File: src/rtl/hazard_ctrl.sv
// hazard_ctrl: pipeline hazard and fetch control for a 5-stage in-order core.
//
// Detects RAW hazards between the instruction in ID and the one in EX, handles
// ID-stage redirects (taken branch / jump), and holds fetch while instruction
// memory is not ready. Outputs are Mealy: a function of state and current inputs.
//
// Ports:
//   clk, reset              clock; asynchronous active-high reset
//   ID_rs, ID_rt            source registers of the ID instruction
//   ID_useRt                ID instruction reads rt
//   ID_branch               ID instruction is a conditional branch resolved in ID
//   EX_rd                   destination register of the EX instruction
//   EX_regWrite, EX_memRead EX instruction writes a register / is a load
//   branch_taken, jump      redirect decided in ID this cycle
//   imem_ready              instruction memory returns a valid word this cycle
//   PCWrite                 PC update enable
//   IFID_write, IFID_flush  IF/ID hold-enable and nop-load
//   IDEX_bubble             zero ID/EX control fields this cycle
//   state                   RUN=00, STALL=01, IMEM_WAIT=10
//   stall_cnt, flush_cnt    saturating performance counters
module hazard_ctrl #(
    parameter int unsigned CNT_W = 16
) (
    input  logic             clk,
    input  logic             reset,
    input  logic [4:0]       ID_rs,
    input  logic [4:0]       ID_rt,
    input  logic             ID_useRt,
    input  logic             ID_branch,
    input  logic [4:0]       EX_rd,
    input  logic             EX_regWrite,
    input  logic             EX_memRead,
    input  logic             branch_taken,
    input  logic             jump,
    input  logic             imem_ready,
    output logic             PCWrite,
    output logic             IFID_write,
    output logic             IFID_flush,
    output logic             IDEX_bubble,
    output logic [1:0]       state,
    output logic [CNT_W-1:0] stall_cnt,
    output logic [CNT_W-1:0] flush_cnt
);

    typedef enum logic [1:0] {
        StRun       = 2'b00,
        StStall     = 2'b01,
        StImemWait  = 2'b10,
        StUnused    = 2'b11
    } state_e;

    state_e           state_q, state_d;
    logic [1:0]       stall_left_q, stall_left_d;
    logic [CNT_W-1:0] stall_cnt_q, flush_cnt_q;

    logic match;
    logic haz_load_use;
    logic haz_alu_branch;
    logic haz_load_branch;
    logic hazard;
    logic redirect;
    logic redirect_flush;

    // Hazard detection. r0 is hard-wired zero, so it never creates a dependency.
    always_comb begin
        match = (EX_rd != 5'd0) &&
                ((EX_rd == ID_rs) || (ID_useRt && (EX_rd == ID_rt)));
        haz_load_use    = EX_memRead && match && !ID_branch;
        haz_alu_branch  = ID_branch && EX_regWrite && !EX_memRead && match;
        haz_load_branch = ID_branch && EX_memRead && match;
        hazard          = haz_load_use || haz_alu_branch || haz_load_branch;
        redirect        = branch_taken || jump;
    end

    // Next-state and Mealy outputs.
    always_comb begin
        state_d        = state_q;
        stall_left_d   = stall_left_q;
        PCWrite        = 1'b1;
        IFID_write     = 1'b1;
        IFID_flush     = 1'b0;
        IDEX_bubble    = 1'b0;
        redirect_flush = 1'b0;

        unique case (state_q)
            StRun: begin
                if (hazard) begin
                    // Redirects are ignored while a hazard holds ID.
                    PCWrite     = 1'b0;
                    IFID_write  = 1'b0;
                    IDEX_bubble = 1'b1;
                    if (haz_load_branch) begin
                        // Load data is only available one cycle later still.
                        stall_left_d = 2'd1;
                        state_d      = StStall;
                    end
                end else if (redirect) begin
                    // New target is fetched next cycle regardless of imem_ready.
                    IFID_flush     = 1'b1;
                    redirect_flush = 1'b1;
                end else if (!imem_ready) begin
                    PCWrite    = 1'b0;
                    IFID_flush = 1'b1;
                    state_d    = StImemWait;
                end
            end
            StStall: begin
                PCWrite     = 1'b0;
                IFID_write  = 1'b0;
                IDEX_bubble = 1'b1;
                if (stall_left_q <= 2'd1) begin
                    stall_left_d = 2'd0;
                    state_d      = StRun;
                end else begin
                    stall_left_d = stall_left_q - 2'd1;
                end
            end
            StImemWait: begin
                // ID holds a nop here, so hazard and redirect inputs are stale.
                if (!imem_ready) begin
                    PCWrite    = 1'b0;
                    IFID_flush = 1'b1;
                end else begin
                    state_d = StRun;
                end
            end
            StUnused: begin
                state_d      = StRun;
                stall_left_d = 2'd0;
            end
            default: begin
                state_d      = StRun;
                stall_left_d = 2'd0;
            end
        endcase

        if (reset) begin
            PCWrite        = 1'b0;
            IFID_write     = 1'b0;
            IFID_flush     = 1'b1;
            IDEX_bubble    = 1'b1;
            redirect_flush = 1'b0;
        end
    end

    always_ff @(posedge clk or posedge reset) begin
        if (reset) begin
            state_q      <= StRun;
            stall_left_q <= 2'd0;
        end else begin
            state_q      <= state_d;
            stall_left_q <= stall_left_d;
        end
    end

    // Saturating performance counters.
    always_ff @(posedge clk or posedge reset) begin
        if (reset) begin
            stall_cnt_q <= '0;
            flush_cnt_q <= '0;
        end else begin
            if (IDEX_bubble && (stall_cnt_q != '1)) begin
                stall_cnt_q <= stall_cnt_q + CNT_W'(1);
            end
            if (redirect_flush && (flush_cnt_q != '1)) begin
                flush_cnt_q <= flush_cnt_q + CNT_W'(1);
            end
        end
    end

    assign state     = state_q;
    assign stall_cnt = stall_cnt_q;
    assign flush_cnt = flush_cnt_q;

endmodule

File: config.mk
export PLATFORM = ihp-sg13g2
export DESIGN_NAME = hazard_ctrl
export DESIGN_NICKNAME = d
export VERILOG_FILES = /design/src/rtl/hazard_ctrl.sv
export SDC_FILE = /design/constraint.sdc
export NUM_CORES = 1
export LEC_CHECK = 0
export BUFFER_PORTS_ARGS = -buffer_cell sg13g2_buf_2
export CAP_MARGIN = 20
export CORE_MARGIN = 20
export CORE_UTILIZATION = 40
export CTS_BUF_LIST = sg13g2_buf_8
export CTS_CLUSTER_SIZE = 6
export DETAILED_ROUTE_END_ITERATION = 10
export GPL_ROUTABILITY_DRIVEN = 0
export SLEW_MARGIN = 20
export SYNTH_ARGS = -nofsm -noshare
export SYNTH_HDL_FRONTEND = slang
export SYNTH_SLANG_ARGS = --single-unit
File: constraint.sdc
create_clock -name clk -period 1.8 [get_ports clk]
set_input_delay 0.09 -clock clk [delete_from_list [all_inputs] [get_ports clk]]
set_output_delay 0.09 -clock clk [all_outputs]
set_load 0.02 [all_outputs]
==> results of run 1 <==
[cells in the final DEF (no fill, tap or decap), types with 9 or more instances in the layout]
master,n
buf_1,13
nand2_1,18
xor2_1,24
nor3_1,11
nor2_1,10
buf_2,61
xnor2_1,9
inv_1,23
nand3_1,12
dfrbpq_1,36
buf_8,10
o21ai_1,10
a21oi_1,16
[sequential cells by signal, summed over array words and instances, names as in the netlist]
register,cells
stall_cnt,16
stall_left_q,2
flush_cnt,16
state,2
[path summary, 6_finish.rpt]
path	endpoint	cells after the start	slack, ns
setup / recovery	stall_cnt[1]	7	0.30
hold / removal	state[1]	3	0.12
setup reg to reg	stall_cnt[1]	7	0.30
hold reg to reg	flush_cnt[11]	1	0.28
max in group asynchronous	flush_cnt[10]	4	1.09
min in group asynchronous	stall_cnt[12]	2	0.25
[per-layer routing]
layer	up-vias	part of all wire (%)
Metal5	-	0.093
Metal4	2	0.62
Metal3	12	49
Metal2	689	50
Metal1	896	-
[logic make-up (layout without fill, tap and decap cells)]
group	count (synthesis)	count (layout)
AO/OA/AOI/OAI	30	30
multiplexers	2	2
AND/OR/NAND/NOR	82	82
buffers and inverters	24	107
XOR/XNOR	33	33
flip-flops	36	36
[per-stage QoR]
step	total power, mW	hold WS (ns)
global placement	1.98	0.277
detailed placement	1.99	0.282
floorplan	1.76	0.214
finish	2.55	0.123
CTS	2.58	0.115
global route	2.67	0.129
[worst max-delay path, delay by kind of cell (launching register included)]
kind / cells / cell delay, ns
buf+inv: 1 / 0.20
xor+xnor: 1 / 0.10
compound gates: 2 / 0.25
flops: 1 / 0.23
simple gates: 3 / 0.61
[area by class of cell]
| type | instances | area share, % |
|---|---|---|
| clock buffers | 9 | 4.90 |
| multi-input cells | 147 | 36.0 |
| repair buffers | 75 | 15.5 |
| flip-flops and latches | 36 | 40.7 |
| inverters | 19 | 2.39 |
| clock inverters | 4 | 0.503 |
[power breakdown]
group	internal [mW]	switching [mW]	total, mW
clock network	0.373	0.210	0.583
registers	1.34	0.117	1.46
logic	0.227	0.282	0.509
total	1.94	0.608	2.55
==> run metrics, run 1 <==
FF+latch count, synth=36; Chip Width=134 um; min Tclk post-route=1.50 ns; Seq/Total Area, Yosys=50.3%; final setup margin=0.303 ns; postcts setup bufs=0; largest family of logic cells by synthesized area=simple AND/OR/NAND/NOR gates; Critical Path Start=stall_cnt[1]; hold_sp=imem_ready; clock buffer depth=2; GR Util Metal2=12.0%; post-route cell area=4330 sq um; TNS Setup=0 ns; vias in the first global route=1679; initial antenna violation count=0; max-fanout violation count=0; fill count=485; Worst-Skew Late Latency=0.17 ns; Fmax=668 MHz; critical path's slowest cell=nor4_1; endpoints failing hold=0; Syn Std Cell Area=3500 sq um; post-synthesis mux area share=1.04%; share of layout cells above drive strength 1=25.2%; # IOs=62; floorplan core area=8450 sq um; status=finished, final reports clean; DP Wirelength=5.33 mm; max cap viols=0; largest net degree at the start of global routing=9; via count=1599; largest cells by area after synthesis=dfrbpq_1 50%, xor2_1 9.9%, a21oi_1 4.1%; crit-path cells=nand4_1 -> nor4_1 -> nand2b_1 -> o21ai_1 -> buf_1 -> a21oi_1 -> xor2_1; synthesized instance count=207; RSZ-0062 raised after global routing=false; Metal4 WL=40 um; DRC=0; fraction of the mapped netlist area in compound gates=8.23%; Layout Nets=312; post-synth cell types=27; Diodes inserted=0; relative slew slack=82.5%; Metal4 usage=0%; Slew @ Worst Pin=0.440 ns; CP endpoint kind=flip-flop; Synth Warn #=1; synth cell count leaders=36 x dfrbpq_1, 24 x xor2_1, 19 x inv_1; max-slew violation count=0; DR vias/cell=5.51; grt peak-use layer=Metal2; Routed wire per std cell=22.1 um; Yosys top cell by area=dfrbpq_1; number of routed nets with antenna violations=0; Area Growth Syn to Fin=23.7%; Setup CP Type=flip-flop to flip-flop; Required @ worst endpoint=1.84 ns; Std-Cell Rows=24; post_cts resized=0; worst hold path class=input port to flip-flop; DRT Metal2 WL=3.24 mm; peak supply drop=4.31 mV; Place WS=0.296 ns; cts bufs inserted=9; gr usage total=5.18%; htree depth=3; worst reg2reg startpoint=stall_cnt[1]; drt initial violations=61; footprint of the multi-input gates=1560 sq um; post-synthesis simple-gate area fraction=21.6%; first-pass GRT wire length=10.2 mm; fin util=51.3%; TAP cells=0; Metal3 Resource Use GR=9.06%; port buffer count=61; Clock Sink Count=36; xor/xnor share of the synthesized area=13.7%; syn_nets=231; PwrDens=588 nW/um^2; cts hold-fix bufs=0; dpl cells=277; most frequent cell after synthesis=dfrbpq_1; crit start category=flip-flop; drt first pass iters=4; Die Y=134 um; final cell count without fillers=290; Worst Path Arrival=1.54 ns; Layout Skew=0.00162 ns; register clock-pin slew on the reported worst setup and hold paths=0.03 ns; Mapped Avg Cell Area=16.9 sq um; peak per-stage delay on the critical path=0.29 ns; die area=17800 sq um; Static Leak=281 nW; ys flop type=dfrbpq_1; Area after DPL=4100 sq um; final setup vio count=0; total gr overflow=0; FF/Latch Area=1760 sq um; largest fanout on the critical path=6; wire length on Metal3=3.13 mm; Total Routed Length=6.42 mm; Clock Tree Root=buf_8; CTS tree=built; Synth top area share=50.3%; Starting Density=41.5%; Final Cycle Share=83.2%
Note: power is estimated with default switching activity, not from simulation.
==> run 2: changes to the inputs <==
ABC_AREA = 1   (was unset)
clock period = 1.48 ns   (was 1.8 ns; I/O delays follow)
==> run metrics, run 2 <==
syn_nets=300; max-fanout violation count=0; largest cells by area after synthesis=dfrbpq_1 45%, nand2_1 13%, nand3_1 7.8%; drt first pass iters=4; total gr overflow=0; Chip Width=139 um; FF/Latch Area=1780 sq um; most frequent cell after synthesis=nand2_1; Synth Warn #=1; endpoints failing hold=0; first-pass GRT wire length=13.2 mm; Final Cycle Share=105%; Area after DPL=4890 sq um; failing checks=negative setup slack; Yosys top cell by area=dfrbpq_1; register clock-pin slew on the reported worst setup and hold paths=0.03 ns; Worst Path Arrival=1.59 ns; status=finished, violations left; Fmax=646 MHz; Clock power frac=23.2%; Starting Density=42.2%; max cap viols=0; Area Growth Syn to Fin=36.1%; internal power=2.36 mW; RSZ-0062 raised after global routing=true; Slew @ Worst Pin=0.231 ns; number of routed nets with antenna violations=0; Synth top area share=44.8%; share of layout cells above drive strength 1=32.9%; htree depth=3; largest fanout on the critical path=6; Seq/Total Area, Yosys=44.8%; fill count=533; Routed wire per std cell=20.0 um; post-synth cell types=27; ys flop type=dfrbpq_1; Sequential Power Share=50.8%; Clock Tree Root=buf_8; max-slew violation count=0; gr usage total=5.97%; Layout Skew=0.00298 ns; port buffer count=61; FF+latch count, synth=36; Die Y=139 um; peak supply drop=11.4 mV; Mapped Avg Cell Area=14.3 sq um; DRC=0; largest net degree at the start of global routing=9; fin util=57.4%; crit start category=flip-flop; Total Routed Length=8.30 mm; final cell count without fillers=414; Syn Std Cell Area=3940 sq um; Layout Nets=433; vias in the first global route=2218; TNS Setup=-0.740 ns; most common cell after layout, fill and taps aside=buf_2; Crit Reg-Reg Endpoint=stall_cnt[7]; CP endpoint kind=flip-flop; synth cell count leaders=69 x nand2_1, 36 x dfrbpq_1, 34 x nand3_1; Worst-Skew Late Latency=0.17 ns; relative slew slack=90.8%; worst reg2reg startpoint=stall_cnt[1]; hold_sp=imem_ready; floorplan core area=9340 sq um; Setup CP Type=flip-flop to flip-flop; via count=2139; WHS Endpoint=state[1]; DP Wirelength=6.47 mm; PwrDens=587 nW/um^2; hold depth=4; Sw Pwr=0.787 mW; commonest cells after routing, fill and taps aside=70 x buf_2, 52 x buf_1, 44 x nand2_1, 34 x nand3_1, 33 x inv_1; min Tclk post-route=1.55 ns; drt initial violations=110; synthesized instance count=276; worst hold path class=input port to flip-flop; cts hold-fix bufs=0; DR vias/cell=5.17; TAP cells=0; clock buffer depth=2; Sw Ratio=25.0%; # IOs=62; footprint of the multi-input gates=2020 sq um; Diodes inserted=0; WHS=0.164 ns; R2R depth=16; initial antenna violation count=0; post-route cell area=5370 sq um; Clock Sink Count=36; die area=19400 sq um; combinational power share=26.0%; final setup vio count=15; Std-Cell Rows=25; Static Leak=279 nW; final setup margin=-0.0674 ns; cts bufs inserted=9; Reg2Reg Setup Slack=-0.07 ns; CTS tree=built; Required @ worst endpoint=1.53 ns; dpl cells=377
==> run 2: cell types whose count changed in the layout (fill, tap and decap cells not counted), moves of 9 or more <==
cell / before / now
buf_1: 13 / 52
nand2_2: 0 / 31
nand2_1: 18 / 44
nand3_1: 12 / 34
xor2_1: 24 / 13
inv_1: 23 / 33
a21oi_1: 16 / 7
buf_2: 61 / 70
==> run 2: routing by layer <==
metal | global-route usage (%) | wire length, um | part of all wire (%)
Metal3 | 9.87 | 3800 | 46
Metal2 | 14.5 | 4370 | 53
Metal5 | 0 | 0 | 0
Metal4 | 0.120 | 126 | 1.5
==> run 2: logic make-up after synthesis <==
| logic type | share of synthesized area (%) |
|---|---|
| AND/OR/NAND/NOR | 33.7 |
| AO/OA/AOI/OAI | 5.02 |
| flip-flops | 44.8 |
| XOR/XNOR | 9.94 |
| buffers and inverters | 6.58 |
==> run 2: worst max path at each step <==
stage                 startpoint       endpoint  slack, ns  depth (start not counted)
detailed placement  stall_cnt[0]  stall_cnt[12]      -0.08                         15
finish              stall_cnt[1]   stall_cnt[7]      -0.07                         16
CTS                 stall_cnt[1]   stall_cnt[2]     -0.005                         15
global route        stall_cnt[1]   stall_cnt[2]      -0.18                         16
floorplan           flush_cnt[0]   flush_cnt[4]      -0.20                         12
global placement    stall_cnt[0]  stall_cnt[12]      -0.07                         15
==> run 2: area by class of cell <==
class	count	area share, %
multi-input cells	204	37.6
inverters	29	3.04
clock buffers	9	3.96
clock inverters	7	0.710
repair buffers	129	21.6
flip-flops and latches	36	33.1
==> run 2: stage by stage <==
step / power [mW] / worst slack [ns]
finish: 3.15 / -0.0674
global route: 3.29 / -0.182
CTS: 3.16 / -0.00529
detailed placement: 2.39 / -0.0837
global placement: 2.38 / -0.0699
floorplan: 2.08 / -0.196
==> run 2: critical path: stages (launching register included) <==
cell and delay, ns:
dfrbpq_2 0.19, nand2_2 0.06, nor2b_2 0.06, buf_1 0.08, nand2_2 0.05, nor2b_2 0.07
nand2_2 0.06, nor2b_2 0.08, nand2_2 0.07, nor2b_2 0.06, nand4_1 0.14, nor2b_2 0.08
nand3_1 0.12, buf_2 0.13, buf_8 0.08, nand3_1 0.04, nand2_1 0.06
==> run 2: power groups by stage <==
| stage | combinational (mW) | clock (mW) | sequential, mW |
|---|---|---|---|
| floorplan | 0.355 | 0 | 1.72 |
| global placement | 0.770 | 0 | 1.61 |
| detailed placement | 0.785 | 0 | 1.61 |
| CTS | 0.816 | 0.744 | 1.60 |
| global route | 0.901 | 0.784 | 1.61 |
| finish | 0.817 | 0.731 | 1.60 |
==> run 2: timing repair <==
item                                    4_1_cts  5_1_grt
endpoints found under the setup margin       22       33
endpoints found under the hold margin         0        0
gates resized for setup                       4       14
pin swaps                                     3       13
setup buffers                                20        6
==> run 3: changes to the inputs <==
SETUP_SLACK_MARGIN = 0.4   (was unset)
==> run metrics, run 3 (synthesis results as in run 2) <==
DR vias/cell=5.20; drt initial violations=146; Worst Path Arrival=1.69 ns; htree depth=3; RSZ-0062 raised after global routing=true; WHS=0.176 ns; TAP cells=0; peak supply drop=6.87 mV; Slew @ Worst Pin=0.236 ns; floorplan core area=9340 sq um; Clock Sink Count=36; worst hold path class=input port to flip-flop; port buffer count=61; Worst-Skew Late Latency=0.17 ns; worst reg2reg startpoint=stall_cnt[1]; final setup margin=-0.153 ns; share of layout cells above drive strength 1=37.3%; Layout Nets=499; max cap viols=0; largest net degree at the start of global routing=9; Chip Width=139 um; commonest cells after routing, fill and taps aside=95 x buf_1, 79 x buf_2, 43 x nand2_2, 34 x nand3_1, 32 x nand2_1; Total Routed Length=10.6 mm; Fmax=612 MHz; CP endpoint kind=flip-flop; Starting Density=42.2%; # IOs=62; Critical Path Start=stall_cnt[1]; max-slew violation count=0; gr usage total=6.93%; endpoints failing hold=0; final setup vio count=16; register clock-pin slew on the reported worst setup and hold paths=0.03 ns; clock buffer depth=2; drt first pass iters=4; largest fanout on the critical path=2; max-fanout violation count=0; most common cell after layout, fill and taps aside=buf_1; CTS tree=built; Setup CP Type=flip-flop to flip-flop; crit start category=flip-flop; relative slew slack=90.6%; status=finished, violations left; post-route cell area=6250 sq um; Static Leak=241 nW; Diodes inserted=0; Area Growth Syn to Fin=58.7%; Clock Tree Root=buf_8; first-pass GRT wire length=15.3 mm; hold_sp=imem_ready; min Tclk post-route=1.63 ns; number of routed nets with antenna violations=0; Required @ worst endpoint=1.53 ns; Layout Skew=0.00430 ns; Die Y=139 um; die area=19400 sq um; DP Wirelength=6.57 mm; DRC=0; total gr overflow=0; via count=2495; Std-Cell Rows=25; Routed wire per std cell=22.1 um; initial antenna violation count=0; cts bufs inserted=9; vias in the first global route=2455; failing checks=negative setup slack; PwrDens=548 nW/um^2; Area after DPL=4890 sq um; Final Cycle Share=110%
## run 3: report_power, final
| part | internal, mW | total (mW) | switching, mW |
|---|---|---|---|
| registers | 1.53 | 1.61 | 0.0702 |
| logic | 0.529 | 1.07 | 0.545 |
| clock network | 0.460 | 0.749 | 0.289 |
## run 3: cell type report
type,count,area [sq um]
multi-input combinational,204,2090
sequential,36,1780
clock buffer,9,212
inverter,29,167
timing repair buffer,195,1970
clock inverter,7,38.1
fill,471,3090
## run 3: repair_timing
action / in CTS / in global routing
setup endpoints to repair: 36 / 40
hold endpoints to repair: 0 / 0
setup buffers: 67 / 20
cloned: 0 / 0
pin swaps: 38 / 21
gates resized for setup: 38 / 42
hold buffers: 0 / 0
## run 3: critical path: stages (launching register included)
cell and delay [ns]:
dfrbpq_2 0.20, nand2_2 0.06, nor2b_2 0.07, nand2_2 0.07
buf_2 0.09, buf_2 0.07, buf_2 0.07, buf_1 0.06
buf_1 0.06, buf_1 0.07, buf_2 0.07, buf_2 0.07
buf_1 0.07, buf_1 0.07, buf_1 0.07, buf_1 0.07
buf_2 0.08, xnor2_1 0.08, nand3_1 0.08, nand2_1 0.04
## run 3: routing by layer
layer   wire length [um]  global-route usage (%)  vias up
Metal1                 -                       -     1322
Metal2              5630                    17.5     1092
Metal3              4240                    10.7       81
Metal4               714                   0.457        0
Metal5                 0                       0        -
## run 3: worst paths after layout
path | slack (ns) | cells past startpoint | endpoint
worst max-delay path | -0.15 | 19 | stall_cnt[4]
min in group asynchronous | 0.31 | 2 | stall_cnt[7]
max in group asynchronous | 0.72 | 4 | flush_cnt[1]
worst max register to register | -0.15 | 19 | stall_cnt[4]
worst min register to register | 0.30 | 2 | flush_cnt[8]
worst min-delay path | 0.18 | 4 | state[1]
## run 3: stage by stage
stage | setup TNS (ns) | cells | total power [mW] | utilization (%) | worst slack (ns)
final | -1.11 | 480 | 3.43 | 66.9 | -0.153
after detailed placement | -0.950 | 377 | 2.39 | 52.3 | -0.0841
after floorplan | -3.96 | 276 | 2.08 | - | -0.196
after global routing | -5.02 | 480 | 3.59 | 66.9 | -0.257
after CTS | -0.00631 | 460 | 3.23 | 63.4 | -0.00577
after global placement | -0.759 | 377 | 2.38 | 52.3 | -0.0699
